### config.mk
export PLATFORM = ihp-sg13g2
export DESIGN_NAME = cpu_mmu_fill_ctl_flat
export DESIGN_NICKNAME = d
export VERILOG_FILES = /design/src/rtl/cpu_mmu_fill_ctl_if.sv /design/src/rtl/cpu_mmu_fill_ctl.sv /design/src/flat_wrapper.sv
export SDC_FILE = /design/constraint.sdc
export NUM_CORES = 1
export LEC_CHECK = 0
export BUFFER_PORTS_ARGS = -buffer_cell sg13g2_buf_2
export CORE_AREA = 18 18 142 145
export DETAILED_ROUTE_END_ITERATION = 8
export DIE_AREA = 0 0 160 163
export GPL_ROUTABILITY_DRIVEN = 0
export PLACE_DENSITY = 0.54
export RECOVER_POWER = 50
export SYNTH_ARGS = -nofsm -noshare
export SYNTH_HDL_FRONTEND = slang
export SYNTH_SLANG_ARGS = --single-unit
### constraint.sdc
create_clock -name sysclk -period 1.88 [get_ports sysclk]
set_input_delay 0.376 -clock sysclk [delete_from_list [all_inputs] [get_ports sysclk]]
set_output_delay 0.376 -clock sysclk [all_outputs]
set_load 0.01 [all_outputs]
### src/rtl/cpu_mmu_fill_ctl_if.sv
// Bus bundle for the MMU miss/fill sequencer: CPU access handshake, hit
// detector results, memory read port, tag-bank write port and statistics.
// The sequencer uses the slave view; the CPU/memory side uses master.
interface cpu_mmu_fill_ctl_if;
  logic        REQ;
  logic [13:0] CPN_23_10;
  logic        HIT0_n;
  logic        HIT1_n;
  logic        MEM_REQ;
  logic        MEM_ACK;
  logic        MEM_ERR;
  logic        TAG_WE;
  logic        TAG_BANK;
  logic [13:0] TAG_DATA;
  logic        DONE;
  logic        ERR;
  logic        CLR_CNT;
  logic [15:0] HIT_CNT;
  logic [15:0] MISS_CNT;

  modport slave (
    input  REQ, CPN_23_10, HIT0_n, HIT1_n, MEM_ACK, MEM_ERR, CLR_CNT,
    output MEM_REQ, TAG_WE, TAG_BANK, TAG_DATA, DONE, ERR, HIT_CNT, MISS_CNT
  );

  modport master (
    output REQ, CPN_23_10, HIT0_n, HIT1_n, MEM_ACK, MEM_ERR, CLR_CNT,
    input  MEM_REQ, TAG_WE, TAG_BANK, TAG_DATA, DONE, ERR, HIT_CNT, MISS_CNT
  );
endinterface

### src/rtl/cpu_mmu_fill_ctl.sv
// Miss/fill sequencer for the two-bank MMU hit detector. A CPU request is
// looked up; on a miss the page is fetched from memory, its number written
// into the round-robin victim tag bank, and the lookup retried once.
// Saturating first-lookup hit/miss counters are kept for the microcode.
// Every output is a flop loaded from the decode of the state being entered.
module cpu_mmu_fill_ctl #(
  parameter int unsigned TIMEOUT_CYC = 255
) (
  input  logic              sysclk,
  input  logic              sys_rst,
  cpu_mmu_fill_ctl_if.slave bus
);

  typedef enum logic [2:0] {
    ST_IDLE    = 3'd0,
    ST_LOOKUP  = 3'd1,
    ST_FILL    = 3'd2,
    ST_WRTAG   = 3'd3,
    ST_DONE    = 3'd4,
    ST_FAIL    = 3'd5,
    ST_RELEASE = 3'd6
  } state_t;

  // Last timer value of a FILL that still has no ACK; leaving FILL from
  // here keeps MEM_REQ high for exactly TIMEOUT_CYC cycles.
  localparam logic [7:0] TMO_LAST = 8'(TIMEOUT_CYC - 32'd1);

  function automatic logic [15:0] sat_inc(input logic [15:0] v);
    logic [15:0] r;
    if (v == 16'hFFFF) begin
      r = v;
    end else begin
      r = v + 16'd1;
    end
    return r;
  endfunction

  state_t      state_r, state_nx_s;
  logic [13:0] cpn_r, cpn_nx_s;
  logic        retry_r, retry_nx_s;
  logic        victim_r, victim_nx_s;
  logic [7:0]  timer_r, timer_nx_s;
  logic [15:0] hit_cnt_r, hit_cnt_nx_s;
  logic [15:0] miss_cnt_r, miss_cnt_nx_s;
  logic        mem_req_r, mem_req_nx_s;
  logic        tag_we_r, tag_we_nx_s;
  logic        done_r, done_nx_s;
  logic        err_r, err_nx_s;
  logic        hit_s;
  logic        first_lookup_s;
  logic        accept_s;

  assign hit_s          = ~bus.HIT0_n | ~bus.HIT1_n;
  assign first_lookup_s = (state_r == ST_LOOKUP) & ~retry_r;
  assign accept_s       = (state_r == ST_IDLE) & bus.REQ;

  // State register.
  always_ff @(posedge sysclk or posedge sys_rst) begin
    if (sys_rst) begin
      state_r <= ST_IDLE;
    end else begin
      state_r <= state_nx_s;
    end
  end

  // Next-state decode; an ACK in the timer's last cycle beats the timeout.
  always_comb begin
    state_nx_s = state_r;
    case (state_r)
      ST_IDLE: begin
        if (bus.REQ) state_nx_s = ST_LOOKUP;
        else         state_nx_s = ST_IDLE;
      end
      ST_LOOKUP: begin
        if (hit_s)         state_nx_s = ST_DONE;
        else if (!retry_r) state_nx_s = ST_FILL;
        else               state_nx_s = ST_FAIL;
      end
      ST_FILL: begin
        if (bus.MEM_ACK) begin
          if (bus.MEM_ERR) state_nx_s = ST_FAIL;
          else             state_nx_s = ST_WRTAG;
        end else if (timer_r == TMO_LAST) begin
          state_nx_s = ST_FAIL;
        end else begin
          state_nx_s = ST_FILL;
        end
      end
      ST_WRTAG:   state_nx_s = ST_LOOKUP;
      ST_DONE:    state_nx_s = ST_RELEASE;
      ST_FAIL:    state_nx_s = ST_RELEASE;
      ST_RELEASE: begin
        if (bus.REQ) state_nx_s = ST_RELEASE;
        else         state_nx_s = ST_IDLE;
      end
      default:    state_nx_s = ST_IDLE;
    endcase
  end

  // Output and datapath next values, decoded from the state being entered.
  always_comb begin
    mem_req_nx_s = (state_nx_s == ST_FILL);
    tag_we_nx_s  = (state_nx_s == ST_WRTAG);
    done_nx_s    = (state_nx_s == ST_DONE);
    err_nx_s     = (state_nx_s == ST_FAIL);

    if (accept_s) cpn_nx_s = bus.CPN_23_10;
    else          cpn_nx_s = cpn_r;

    if (state_r == ST_WRTAG) retry_nx_s = 1'b1;
    else if (accept_s)       retry_nx_s = 1'b0;
    else                     retry_nx_s = retry_r;

    // Victim advances only when a tag write actually completes.
    if (state_r == ST_WRTAG) victim_nx_s = ~victim_r;
    else                     victim_nx_s = victim_r;

    if ((state_r == ST_FILL) && (state_nx_s == ST_FILL)) timer_nx_s = timer_r + 8'd1;
    else                                                 timer_nx_s = 8'd0;

    // Clear has priority over a same-cycle increment.
    if (bus.CLR_CNT) begin
      hit_cnt_nx_s  = 16'd0;
      miss_cnt_nx_s = 16'd0;
    end else if (first_lookup_s) begin
      if (hit_s) begin
        hit_cnt_nx_s  = sat_inc(hit_cnt_r);
        miss_cnt_nx_s = miss_cnt_r;
      end else begin
        hit_cnt_nx_s  = hit_cnt_r;
        miss_cnt_nx_s = sat_inc(miss_cnt_r);
      end
    end else begin
      hit_cnt_nx_s  = hit_cnt_r;
      miss_cnt_nx_s = miss_cnt_r;
    end
  end

  // Registered outputs and datapath state; reset abandons any fill in flight.
  always_ff @(posedge sysclk or posedge sys_rst) begin
    if (sys_rst) begin
      mem_req_r  <= 1'b0;
      tag_we_r   <= 1'b0;
      done_r     <= 1'b0;
      err_r      <= 1'b0;
      cpn_r      <= 14'd0;
      retry_r    <= 1'b0;
      victim_r   <= 1'b0;
      timer_r    <= 8'd0;
      hit_cnt_r  <= 16'd0;
      miss_cnt_r <= 16'd0;
    end else begin
      mem_req_r  <= mem_req_nx_s;
      tag_we_r   <= tag_we_nx_s;
      done_r     <= done_nx_s;
      err_r      <= err_nx_s;
      cpn_r      <= cpn_nx_s;
      retry_r    <= retry_nx_s;
      victim_r   <= victim_nx_s;
      timer_r    <= timer_nx_s;
      hit_cnt_r  <= hit_cnt_nx_s;
      miss_cnt_r <= miss_cnt_nx_s;
    end
  end

  assign bus.MEM_REQ  = mem_req_r;
  assign bus.TAG_WE   = tag_we_r;
  assign bus.TAG_BANK = victim_r;
  assign bus.TAG_DATA = cpn_r;
  assign bus.DONE     = done_r;
  assign bus.ERR      = err_r;
  assign bus.HIT_CNT  = hit_cnt_r;
  assign bus.MISS_CNT = miss_cnt_r;

endmodule

### src/flat_wrapper.sv
// flat-port wrapper written by rule: the top's interface ports become plain ports
module cpu_mmu_fill_ctl_flat 
#(
  parameter int unsigned TIMEOUT_CYC = 255
)
  (sysclk, sys_rst, bus_REQ, bus_CPN_23_10, bus_HIT0_n, bus_HIT1_n, bus_MEM_ACK, bus_MEM_ERR, bus_CLR_CNT, bus_MEM_REQ, bus_TAG_WE, bus_TAG_BANK, bus_TAG_DATA, bus_DONE, bus_ERR, bus_HIT_CNT, bus_MISS_CNT);
  cpu_mmu_fill_ctl_if bus_i ();
  input  logic sysclk;
  input  logic sys_rst;
  input wire logic [$bits(bus_i.REQ)-1:0] bus_REQ;
  input wire logic [$bits(bus_i.CPN_23_10)-1:0] bus_CPN_23_10;
  input wire logic [$bits(bus_i.HIT0_n)-1:0] bus_HIT0_n;
  input wire logic [$bits(bus_i.HIT1_n)-1:0] bus_HIT1_n;
  input wire logic [$bits(bus_i.MEM_ACK)-1:0] bus_MEM_ACK;
  input wire logic [$bits(bus_i.MEM_ERR)-1:0] bus_MEM_ERR;
  input wire logic [$bits(bus_i.CLR_CNT)-1:0] bus_CLR_CNT;
  output wire logic [$bits(bus_i.MEM_REQ)-1:0] bus_MEM_REQ;
  output wire logic [$bits(bus_i.TAG_WE)-1:0] bus_TAG_WE;
  output wire logic [$bits(bus_i.TAG_BANK)-1:0] bus_TAG_BANK;
  output wire logic [$bits(bus_i.TAG_DATA)-1:0] bus_TAG_DATA;
  output wire logic [$bits(bus_i.DONE)-1:0] bus_DONE;
  output wire logic [$bits(bus_i.ERR)-1:0] bus_ERR;
  output wire logic [$bits(bus_i.HIT_CNT)-1:0] bus_HIT_CNT;
  output wire logic [$bits(bus_i.MISS_CNT)-1:0] bus_MISS_CNT;
  assign bus_i.REQ = bus_REQ;
  assign bus_i.CPN_23_10 = bus_CPN_23_10;
  assign bus_i.HIT0_n = bus_HIT0_n;
  assign bus_i.HIT1_n = bus_HIT1_n;
  assign bus_i.MEM_ACK = bus_MEM_ACK;
  assign bus_i.MEM_ERR = bus_MEM_ERR;
  assign bus_i.CLR_CNT = bus_CLR_CNT;
  assign bus_MEM_REQ = bus_i.MEM_REQ;
  assign bus_TAG_WE = bus_i.TAG_WE;
  assign bus_TAG_BANK = bus_i.TAG_BANK;
  assign bus_TAG_DATA = bus_i.TAG_DATA;
  assign bus_DONE = bus_i.DONE;
  assign bus_ERR = bus_i.ERR;
  assign bus_HIT_CNT = bus_i.HIT_CNT;
  assign bus_MISS_CNT = bus_i.MISS_CNT;
  cpu_mmu_fill_ctl #(.TIMEOUT_CYC(TIMEOUT_CYC)) u_core (.sysclk(sysclk), .sys_rst(sys_rst), .bus(bus_i));
endmodule
# Yosys cells after proc, flatten, opt, wreduce, memory -nomap -nowiden
# Cells that the tools add are included.
# word_totals
regBits,63
latch_bits,0
ram_bits,0
romBits,0
input_bits,22
out_inout_bits,51
word_cells,64
mem_count,0
# classes
addsub,3
n_mul,0
div,0
n_lt_le_gt_ge,0
eq_ne,16
shifts,0
muxes,19
bitwise,7
reduce_logical,8
# op_table
cell,count
$mux W16,8
$add A16 B1 Y16 const B,2
$eq A16 B16 Y1 const B,2
$mux W3,6
$pmux W3 S6,1
$eq A3 B3 Y1 const B,5
$eq A3 B2 Y1 const B,4
$add A8 B1 Y8 const B,1
$eq A8 B8 Y1 const B,1
$mux W8,1
$ne A2 B2 Y1 const B,3
$reduce_and A3 Y1,2
$reduce_bool A2 Y1,3
$not A1 Y1,4
$eq A3 B1 Y1 const B,1
$logic_not A3 Y1,1
$mux W1,3
$and A1 B1 Y1,2
$reduce_or A2 Y1,1
$logic_and A1 B1 Y1,1
$or A1 B1 Y1,1

# Depth between registers and ports, before layout
# Gate-level depths: netlist of the first run.
# logic_depth
depth_word,7
ltp_mapped,7
depth_no_buf,5

# Worst setup path after synthesis of the first run
# No wires, ideal clock.
# synth_path
path_type,input-to-reg
from,input port bus_HIT0_n
to,register u_core.miss_cnt_r[10] (netlist: u_core.bus.MISS_CNT[10])
setup_ns,0.125
t_arrival_ns,1.108
required_ns,1.755
path_slack_ns,0.647
path_stages,5
path_buffers,0
cell_sequence,nand3b_1 or4_1 nor3_2 and4_1 nor3_1
# synth_via
elab_chain_cells,4
# synth_rtl
element,line,rtl
"start, declared",flat_wrapper.sv:12,input wire logic [$bits(bus_i.HIT0_n)-1:0] bus_HIT0_n;
$not A1 Y1,cpu_mmu_fill_ctl.sv:53,assign hit_s = ~bus.HIT0_n | ~bus.HIT1_n;
$or A1 B1 Y1,cpu_mmu_fill_ctl.sv:53,
$ne A2 B2 Y1 (no line),-,
$reduce_and A3 Y1 (no line),-,
"end signal, assigned",cpu_mmu_fill_ctl.sv:162,miss_cnt_r <= miss_cnt_nx_s;
"end, declared",cpu_mmu_fill_ctl.sv:44,"logic [15:0] miss_cnt_r, miss_cnt_nx_s;"
# Every way passes these cells.
# A chain may end at the register's enable or synchronous reset.

# Final worst setup path of the first run
# layout_path
from,register u_core.state_r[0]
to,register u_core.hit_cnt_r[14] (netlist: u_core.bus.HIT_CNT[14])
# layout_via
elab_chain_cells,4
# layout_rtl
element,line,rtl
"start, declared",cpu_mmu_fill_ctl.sv:38,"state_t state_r, state_nx_s;"
"start signal, assigned",cpu_mmu_fill_ctl.sv:62,state_r <= state_nx_s;
$eq A3 B1 Y1,cpu_mmu_fill_ctl.sv:54,assign first_lookup_s = (state_r == ST_LOOKUP) & ~retry_r;
$and A1 B1 Y1,cpu_mmu_fill_ctl.sv:54,
$reduce_bool A2 Y1 (no line),-,
$reduce_and A3 Y1 (no line),-,
"end signal, assigned",cpu_mmu_fill_ctl.sv:161,hit_cnt_r <= hit_cnt_nx_s;
"end, declared",cpu_mmu_fill_ctl.sv:43,"logic [15:0] hit_cnt_r, hit_cnt_nx_s;"
# Every way passes these cells.

==> results of run 1 <==
through the flow:
stage / total power, mW / setup slack (ns)
floorplan: 2.616 / 0.1919
global placement: 2.835 / 0.3630
detailed placement: 2.841 / 0.3214
CTS: 3.861 / 0.4636
global route: 3.955 / 0.2846
finish: 3.767 / 0.4808
worst max-delay path: cells and delay by family, from the launching register on:
family | cells | cell delay [ns]
AND/OR/NAND/NOR | 3 | 0.52
flip-flops | 1 | 0.24
AO/OA/AOI/OAI | 1 | 0.15
buffers and inverters | 2 | 0.34
layout make-up:
type	instances	area share (%)
Sequential cell	63	47.39
Timing Repair Buffer	93	11.81
Inverter	14	1.170
Multi-Input combinational cell	208	33.52
Clock inverter	1	0.08359
Clock buffer	17	6.018
layer usage:
metal / share of wire [%] / up-vias / global-route usage [%]
Metal1: - / 1293 / -
Metal2: 53 / 1042 / 13.14
Metal4: 0.99 / 0 / 0
Metal3: 46 / 23 / 9.255
Metal5: 0 / - / 0
worst min-delay path by stage:
| stage | end | slack, ns | cells past startpoint |
|---|---|---|---|
| 6_report | u_core.bus.DONE$_DFF_PP0_ | 0.23 | 2 |
| 3_5_place_dp | u_core.bus.TAG_BANK$_DFFE_PP0P_ | 0.28 | 1 |
| 4_1_cts | u_core.bus.HIT_CNT[6]$_DFFE_PP0P_ | 0.22 | 2 |
| 5_1_grt | u_core.bus.TAG_DATA[13]$_DFFE_PP0P_ | 0.20 | 2 |
| 2_1_floorplan | u_core.bus.TAG_BANK$_DFFE_PP0P_ | 0.29 | 1 |
| 3_3_place_gp | u_core.bus.TAG_BANK$_DFFE_PP0P_ | 0.28 | 1 |
cells by family (layout without fill, tap and decap cells):
kind of cell,after synthesis,in the layout,synth area share [%]
compound gates,35,35,6.274
xor+xnor,20,20,5.341
flops,63,63,56.78
simple gates,138,138,23.53
buf+inv,22,125,3.071
mux,15,15,5.007
synthesized netlist by cell type:
master     n
nor2_1    34
nand4_1   10
a21o_1     1
buf_1      4
and3_1     2
and4_1     6
or4_1      1
dfrbpq_1  63
nor3_1    21
nand3_1   11
a22oi_1    2
inv_1     14
nor2_2     3
nor4_2     2
mux2_1    15
or2_1      2
nor4_1     7
and2_1     7
xor2_1     6
xnor2_1   14
nor3_2     1
nor2b_1    8
nand2_1   20
a21oi_1   21
o21ai_1    8
buf_8      1
buf_4      2
buf_2      1
nand3b_1   3
a221oi_1   3
sequential cells by signal, summed over array words and instances, names as in the netlist:
| name | flops |
|---|---|
| u_core.bus.DONE | 1 |
| u_core.bus.HIT_CNT | 16 |
| u_core.retry_r | 1 |
| u_core.timer_r | 8 |
| u_core.bus.TAG_BANK | 1 |
| u_core.bus.TAG_DATA | 14 |
| u_core.bus.TAG_WE | 1 |
| u_core.bus.ERR | 1 |
| u_core.bus.MISS_CNT | 16 |
| u_core.bus.MEM_REQ | 1 |
| u_core.state_r | 3 |
power groups by stage:
stage                     clock network (mW)  logic [mW]  registers [mW]
after floorplan                            0       0.344            2.27
after global placement                     0       0.576            2.26
after detailed placement                   0       0.578            2.26
after CTS                               1.03       0.581            2.25
after global routing                    1.09       0.600            2.26
final                                   1.00       0.531            2.24
==> results.cfg, run 1 <==
[power]
vdd_drop_max_mv = 6.747
p_per_area_nw_per_um2 = 578.4
switching_share_pct = 19.33
power_frac_clock_pct = 26.6
switchingPower_mw = 0.7282
internal_power_mw = 3.038
p_comb_share_pct = 14.1
leakage_nw = 582.0
sequentialPowerShare_pct = 59.4

[detailed_routing]
avgRoutedWirePerCell_um = 25.37
metal2_length_um = 5283
dr.pass1.iters = 4
ant_nets = 0
wirelength_um = 10050
routed_via_density = 5.955
vias = 2358
drc_errors = 0
wl_metal3_um = 4663
metal4_length_um = 99
first_iter_violations = 90

[cells_and_area]
fin_util_pct = 42.32
ff_latch_area_um2 = 3086
layout_common_cells = 63 x dfrbpq_1, 52 x buf_2, 41 x buf_1, 34 x nor2_1
multi_input_area_um2 = 2183
nets = 419
final_cell_area_um2 = 6512
drive_above_1_share_pct = 18.94
fin_cells = 396
fill_cells = 960
diodes = 0
area_delta_synth_final_pct = 19.79
final_common_cell = dfrbpq_1

[synth]
ys_types = 30
syn_area_um2 = 5436
synth_area_leaders = dfrbpq_1 57%, mux2_1 5.0%, nor2_1 4.5%
seq_area_frac_synth_pct = 56.78
netlist_instances = 293
yosysTopAreaCell = dfrbpq_1
syn_area_per_cell_um2 = 18.55
synth-warning-count = 1
yosys_register_bits = 63
synth_fp_nets = 315
synth_top_area_share_pct = 56.78

[timing]
fin_skew_ns = 0.004974
period_needed_ns = 1.399
worst_slew_pin_slew_ns = 0.3504
fin_setup_tns_ns = 0
fanout_violations = 1
timing.fmax_ghz = 0.7147
hold_violations = 0
slew_violations = 0
slew_headroom_pct = 86.03
rsz0062_at_grt = false
finalSetupViolCount = 0
fin_crit_sh_pct = 74.43
hold_slack_ns = 0.2319

[floorplanning]
taps = 0
die_y_um = 163
coreArea_um2 = 15390
dieArea_um2 = 26080
row_count = 33
ioPinCount = 73
die_w_um = 160
start_util_pct = 35.33

[grt]
grt_max_degree = 17
overflow = 0
grt_antenna_before_repair = 0
grt_usage_pct = 5.481
grt_pass1_wl_um = 16010
first_global_vias = 2446

[worst_setup_path]
worst_path_largest_cell_delay_ns = 0.26
crit_start = u_core.state_r[0]$_DFF_PP0_
cp-start-kind = register
rr_worst_depth = 6
regToRegStartpoint = u_core.state_r[0]$_DFF_PP0_
worst_ep_required_time_ns = 2.07
path_class = reg2reg
worstPathMaxFanout = 7
path_cells = buf_1, nand3_1, buf_1, nor2_2, nand3_1, a221oi_1
critPathCaptureType = register
r2r_setup_slack_ns = 0.48
cp-endpoint = u_core.bus.HIT_CNT[14]$_DFFE_PP0P_
r2r_end = u_core.bus.HIT_CNT[14]$_DFFE_PP0P_
arrival_ns = 1.58
cp_slowest_cell = nand3_1

[clock_tree]
htreeDepth = 4
cts_resized = 0
clkLatencyLatePin_ns = 0.33
root_buffer = buf_4
cts_setup_buffers = 0
cts_made_buffers = 17
cts_tree = built
cts_sinks = 63
cts_buffer_depth = 2
clk_pin_slew_ns = 0.03
cts_hold_buf = 0

[place]
postPlaceCellArea_um2 = 6160
dp.cells = 378
port_buffers = 72
dp_hpwl_um = 7743

[hold_path]
min_path_type = in2reg
worstHoldStart = bus_HIT0_n

[status]
status = finished, violations left
violations = fanout limit

[run]
drv_cap = 0
(Power assumes the default switching activity.)
==> run 2: changes to the inputs <==
Clock period 1.88 ns to 1.3 ns, I/O delays scaled along.
==> results.cfg, run 2 (synthesized netlist as in run 1, its figures left out) <==
[floorplanning]
die_w_um = 160
taps = 0
die_y_um = 163
row_count = 33
coreArea_um2 = 15390
start_util_pct = 35.33
dieArea_um2 = 26080
ioPinCount = 73

[timing]
fin_skew_ns = 0.003351
hold_violations = 0
timing.fmax_ghz = 0.8483
worst_slack_ns = 0.1212
rsz0062_at_grt = false
worst_slew_pin_slew_ns = 0.2440
finalSetupViolCount = 0
hold_slack_ns = 0.09184
fanout_violations = 1
slew_violations = 0
slew_headroom_pct = 90.27
fin_crit_sh_pct = 90.68
period_needed_ns = 1.179

[hold_path]
min_path_type = in2reg

[place]
port_buffers = 72
dp_hpwl_um = 8046
pre_cts_ws_ns = -0.06911

[power]
switchingPower_mw = 1.066
leakage_nw = 568.7
internal_power_mw = 4.419
total_power_mw = 5.485
power_frac_clock_pct = 26.6
vdd_drop_max_mv = 8.020
p_per_area_nw_per_um2 = 821.6
switching_share_pct = 19.44
p_comb_share_pct = 14.6
sequentialPowerShare_pct = 58.8

[clock_tree]
cts_tree = built
clkLatencyLatePin_ns = 0.33
cts_sinks = 63
clk_pin_slew_ns = 0.03
htreeDepth = 4
cts_hold_buf = 0
cts_buffer_depth = 2
cts_made_buffers = 17
root_buffer = buf_4

[cells_and_area]
area_delta_synth_final_pct = 22.83
diodes = 0
layout_common_cells = 63 x dfrbpq_1, 53 x buf_2, 53 x buf_1, 35 x nor2_1
nets = 437
final_common_cell = dfrbpq_1
drive_above_1_share_pct = 19.32
fill_cells = 975
fin_util_pct = 43.39

[detailed_routing]
avgRoutedWirePerCell_um = 25.02
ant_nets = 0
drc_errors = 0
first_iter_violations = 143
vias = 2377
routed_via_density = 5.742
dr.pass1.iters = 4
wirelength_um = 10360

[grt]
grt_antenna_before_repair = 0
overflow = 0
grt_usage_pct = 5.644
grt_max_degree = 17
grt_pass1_wl_um = 16340
first_global_vias = 2522

[worst_setup_path]
cp-start-kind = register
worstPathMaxFanout = 5
critPathCaptureType = register
arrival_ns = 1.39
worst_ep_required_time_ns = 1.51
path_class = reg2reg

[status]
status = finished, violations left
violations = fanout limit

[run]
drv_cap = 0
[run 2: cell types whose count changed in the layout (fill, tap and decap cells not counted), sizes merged]
cell	delta
buf	+18
[run 2: power groups by stage]
stage	clock network (mW)	logic [mW]	registers (mW)
2_1_floorplan	0	0.497	3.28
3_3_place_gp	0	0.867	3.26
3_5_place_dp	0	0.868	3.27
4_1_cts	1.49	0.870	3.24
5_1_grt	1.58	0.899	3.26
6_report	1.46	0.804	3.23
[run 2: repair_timing]
action	4_1_cts	5_1_grt
setup buffers	0	4
resized for setup	0	0
endpoints found under the setup margin	0	16
[run 2: cell type report]
cell class                      count  area, um^2  share of cell area [%]
Clock buffer                       17       391.9                   5.870
Clock inverter                      1       5.443                 0.08152
Inverter                           14       76.20                   1.141
Multi-Input combinational cell    208        2179                   32.64
Sequential cell                    63        3086                   46.22
Timing Repair Buffer              111       938.0                   14.05
[run 2: worst paths after layout]
path,from,to,slack [ns],cells past startpoint
worst max-delay path,u_core.retry_r$_DFFE_PP0P_,u_core.bus.MISS_CNT[10]$_DFFE_PP0P_,0.12,6
worst min-delay path,bus_CLR_CNT,u_core.bus.MISS_CNT[8]$_DFFE_PP0P_,0.09,2
worst max register to register,u_core.retry_r$_DFFE_PP0P_,u_core.bus.MISS_CNT[10]$_DFFE_PP0P_,0.12,6
worst min register to register,u_core.bus.TAG_BANK$_DFFE_PP0P_,u_core.bus.TAG_BANK$_DFFE_PP0P_,0.28,1
max in group asynchronous,sys_rst,u_core.bus.MISS_CNT[15]$_DFFE_PP0P_,0.51,4
min in group asynchronous,sys_rst,u_core.bus.HIT_CNT[11]$_DFFE_PP0P_,0.28,2
[run 2: critical path: stages, from the launching register on]
cell and delay [ns]:
dfrbpq_1 0.20, nand3b_1 0.12, buf_4 0.10, or4_1 0.27
nor3_2 0.14, and4_1 0.19, nor3_1 0.04
[run 2: through the flow]
stage	instance area (um^2)	TNS (ns)	std cells
global route	6677	0	414
CTS	6688	0	410
finish	6677	0	414
floorplan	5438	0	293
detailed placement	6291	-0.3279	392
global placement	6291	-0.1735	392
[run 2: per-layer routing]
| layer | vias up | wire length (um) | track usage (%) | share of wire, % |
|---|---|---|---|---|
| Metal1 | 1324 | - | - | - |
| Metal2 | 1043 | 5823 | 14.55 | 56 |
| Metal3 | 10 | 4516 | 8.778 | 44 |
| Metal4 | 0 | 20 | 0 | 0.19 |
| Metal5 | - | 0 | 0 | 0 |
==> run 3: changes to the inputs <==
Clock period 1.3 ns to 1.48 ns, I/O delays scaled along.
==> results.cfg, run 3 (synthesized netlist as in run 1, its figures left out) <==
[floorplanning]
ioPinCount = 73
start_util_pct = 35.33
die_y_um = 163
coreArea_um2 = 15390
taps = 0
dieArea_um2 = 26080
die_w_um = 160
row_count = 33

[timing]
hold_violations = 0
hold_slack_ns = 0.1317
fin_skew_ns = 0.004114
finalSetupViolCount = 0
rsz0062_at_grt = false
period_needed_ns = 1.240
slew_violations = 0
worst_slew_pin_slew_ns = 0.2811
timing.fmax_ghz = 0.8066
slew_headroom_pct = 88.79
fanout_violations = 1
fin_setup_tns_ns = 0
fin_crit_sh_pct = 83.77

[detailed_routing]
drc_errors = 0
wirelength_um = 10060
avgRoutedWirePerCell_um = 25.27
vias = 2364
first_iter_violations = 159
dr.pass1.iters = 4
ant_nets = 0
routed_via_density = 5.940

[cells_and_area]
area_delta_synth_final_pct = 20.13
diodes = 0
nets = 421
drive_above_1_share_pct = 19.35
final_common_cell = dfrbpq_1
layout_common_cells = 63 x dfrbpq_1, 54 x buf_2, 41 x buf_1, 34 x nor2_1

[worst_setup_path]
cp_slowest_cell = nor4_2
crit_family = simple AND/OR/NAND/NOR gates
r2r_end = u_core.bus.MISS_CNT[14]$_DFFE_PP0P_
r2r_setup_slack_ns = 0.24
rr_worst_depth = 5
arrival_ns = 1.45
path_cells = nand3b_1, nor4_2, and2_1, and4_1, nor3_1
critPathCaptureType = register
worst_ep_required_time_ns = 1.69
cp-start-kind = register
cp_num_buf_inv = 0
regToRegStartpoint = u_core.retry_r$_DFFE_PP0P_
worstPathMaxFanout = 5
path_class = reg2reg
worst_path_largest_cell_delay_ns = 0.29

[clock_tree]
cts_made_buffers = 17
clk_pin_slew_ns = 0.03
cts_tree = built
cts_setup_buffers = 0
cts_sinks = 63
root_buffer = buf_4
cts_buffer_depth = 2
cts_resized = 0
cts_hold_buf = 0
htreeDepth = 4
clkLatencyLatePin_ns = 0.33

[hold_path]
whs_path_depth = 2
worstHoldStart = bus_HIT0_n
min_path_type = in2reg
hold_path_end = u_core.bus.DONE$_DFF_PP0_

[grt]
overflow = 0
grt_usage_pct = 5.564
grt_use_metal4_pct = 0
busiest_layer = Metal2
metal3_usage_pct = 8.950
metal2_usage_pct = 13.94
grt_antenna_before_repair = 0
grt_max_degree = 17
first_global_vias = 2595
grt_pass1_wl_um = 16260

[place]
port_buffers = 72
dp_hpwl_um = 7804

[power]
leakage_nw = 583.1
vdd_drop_max_mv = 11.57
p_per_area_nw_per_um2 = 736.9

[status]
violations = fanout limit
status = finished, violations left

[run]
drv_cap = 0
[run 3: cell types whose count changed in the layout (fill, tap and decap cells not counted), sizes merged]
cell,previous run,this run
buf,128,112
[run 3: metrics by stage]
step                      power, mW  util (%)  area, um^2  setup slack, ns  std cells
after global placement        3.617     40.30        6202           0.1210        380
after CTS                     4.926     42.88        6599           0.2328        398
after global routing          5.039     42.44        6530          0.08989        398
after detailed placement      3.625     40.30        6202          0.08102        380
final                         4.812     42.44        6530           0.2402        398
after floorplan               3.320         -        5438           0.3266        293
[run 3: area by class of cell]
| class | count | area, um^2 |
|---|---|---|
| clock buffers | 17 | 391.9 |
| flip-flops and latches | 63 | 3086 |
| inverters | 14 | 76.20 |
| repair buffers | 95 | 787.5 |
| fillers | 956 | 8858 |
| clock inverters | 1 | 5.443 |
| multi-input cells | 208 | 2183 |
[run 3: worst max path at each step]
stage                     slack (ns)                             endpoint  cells after the start                   startpoint
after floorplan                 0.33  u_core.bus.MISS_CNT[10]$_DFFE_PP0P_                      5                   bus_HIT0_n
after global placement          0.12   u_core.bus.MISS_CNT[6]$_DFFE_PP0P_                      6                   bus_HIT0_n
after detailed placement        0.08   u_core.bus.MISS_CNT[6]$_DFFE_PP0P_                      6                   bus_HIT0_n
after CTS                       0.23   u_core.bus.MISS_CNT[6]$_DFFE_PP0P_                      5   u_core.retry_r$_DFFE_PP0P_
after global routing            0.09   u_core.bus.HIT_CNT[14]$_DFFE_PP0P_                      6  u_core.state_r[1]$_DFF_PP0_
final                           0.24  u_core.bus.MISS_CNT[14]$_DFFE_PP0P_                      5   u_core.retry_r$_DFFE_PP0P_
[run 3: report_power, final]
part	internal [mW]	total (mW)	switching [mW]
Sequential	2.72	2.84	0.116
Clock	0.814	1.29	0.471
Combinational	0.330	0.689	0.359
Total	3.87	4.81	0.946
[run 3: routing by layer]
layer | vias up | wire length (um)
Metal1 | 1288 | -
Metal2 | 1054 | 5421
Metal3 | 22 | 4573
Metal4 | 0 | 61
Metal5 | - | 0
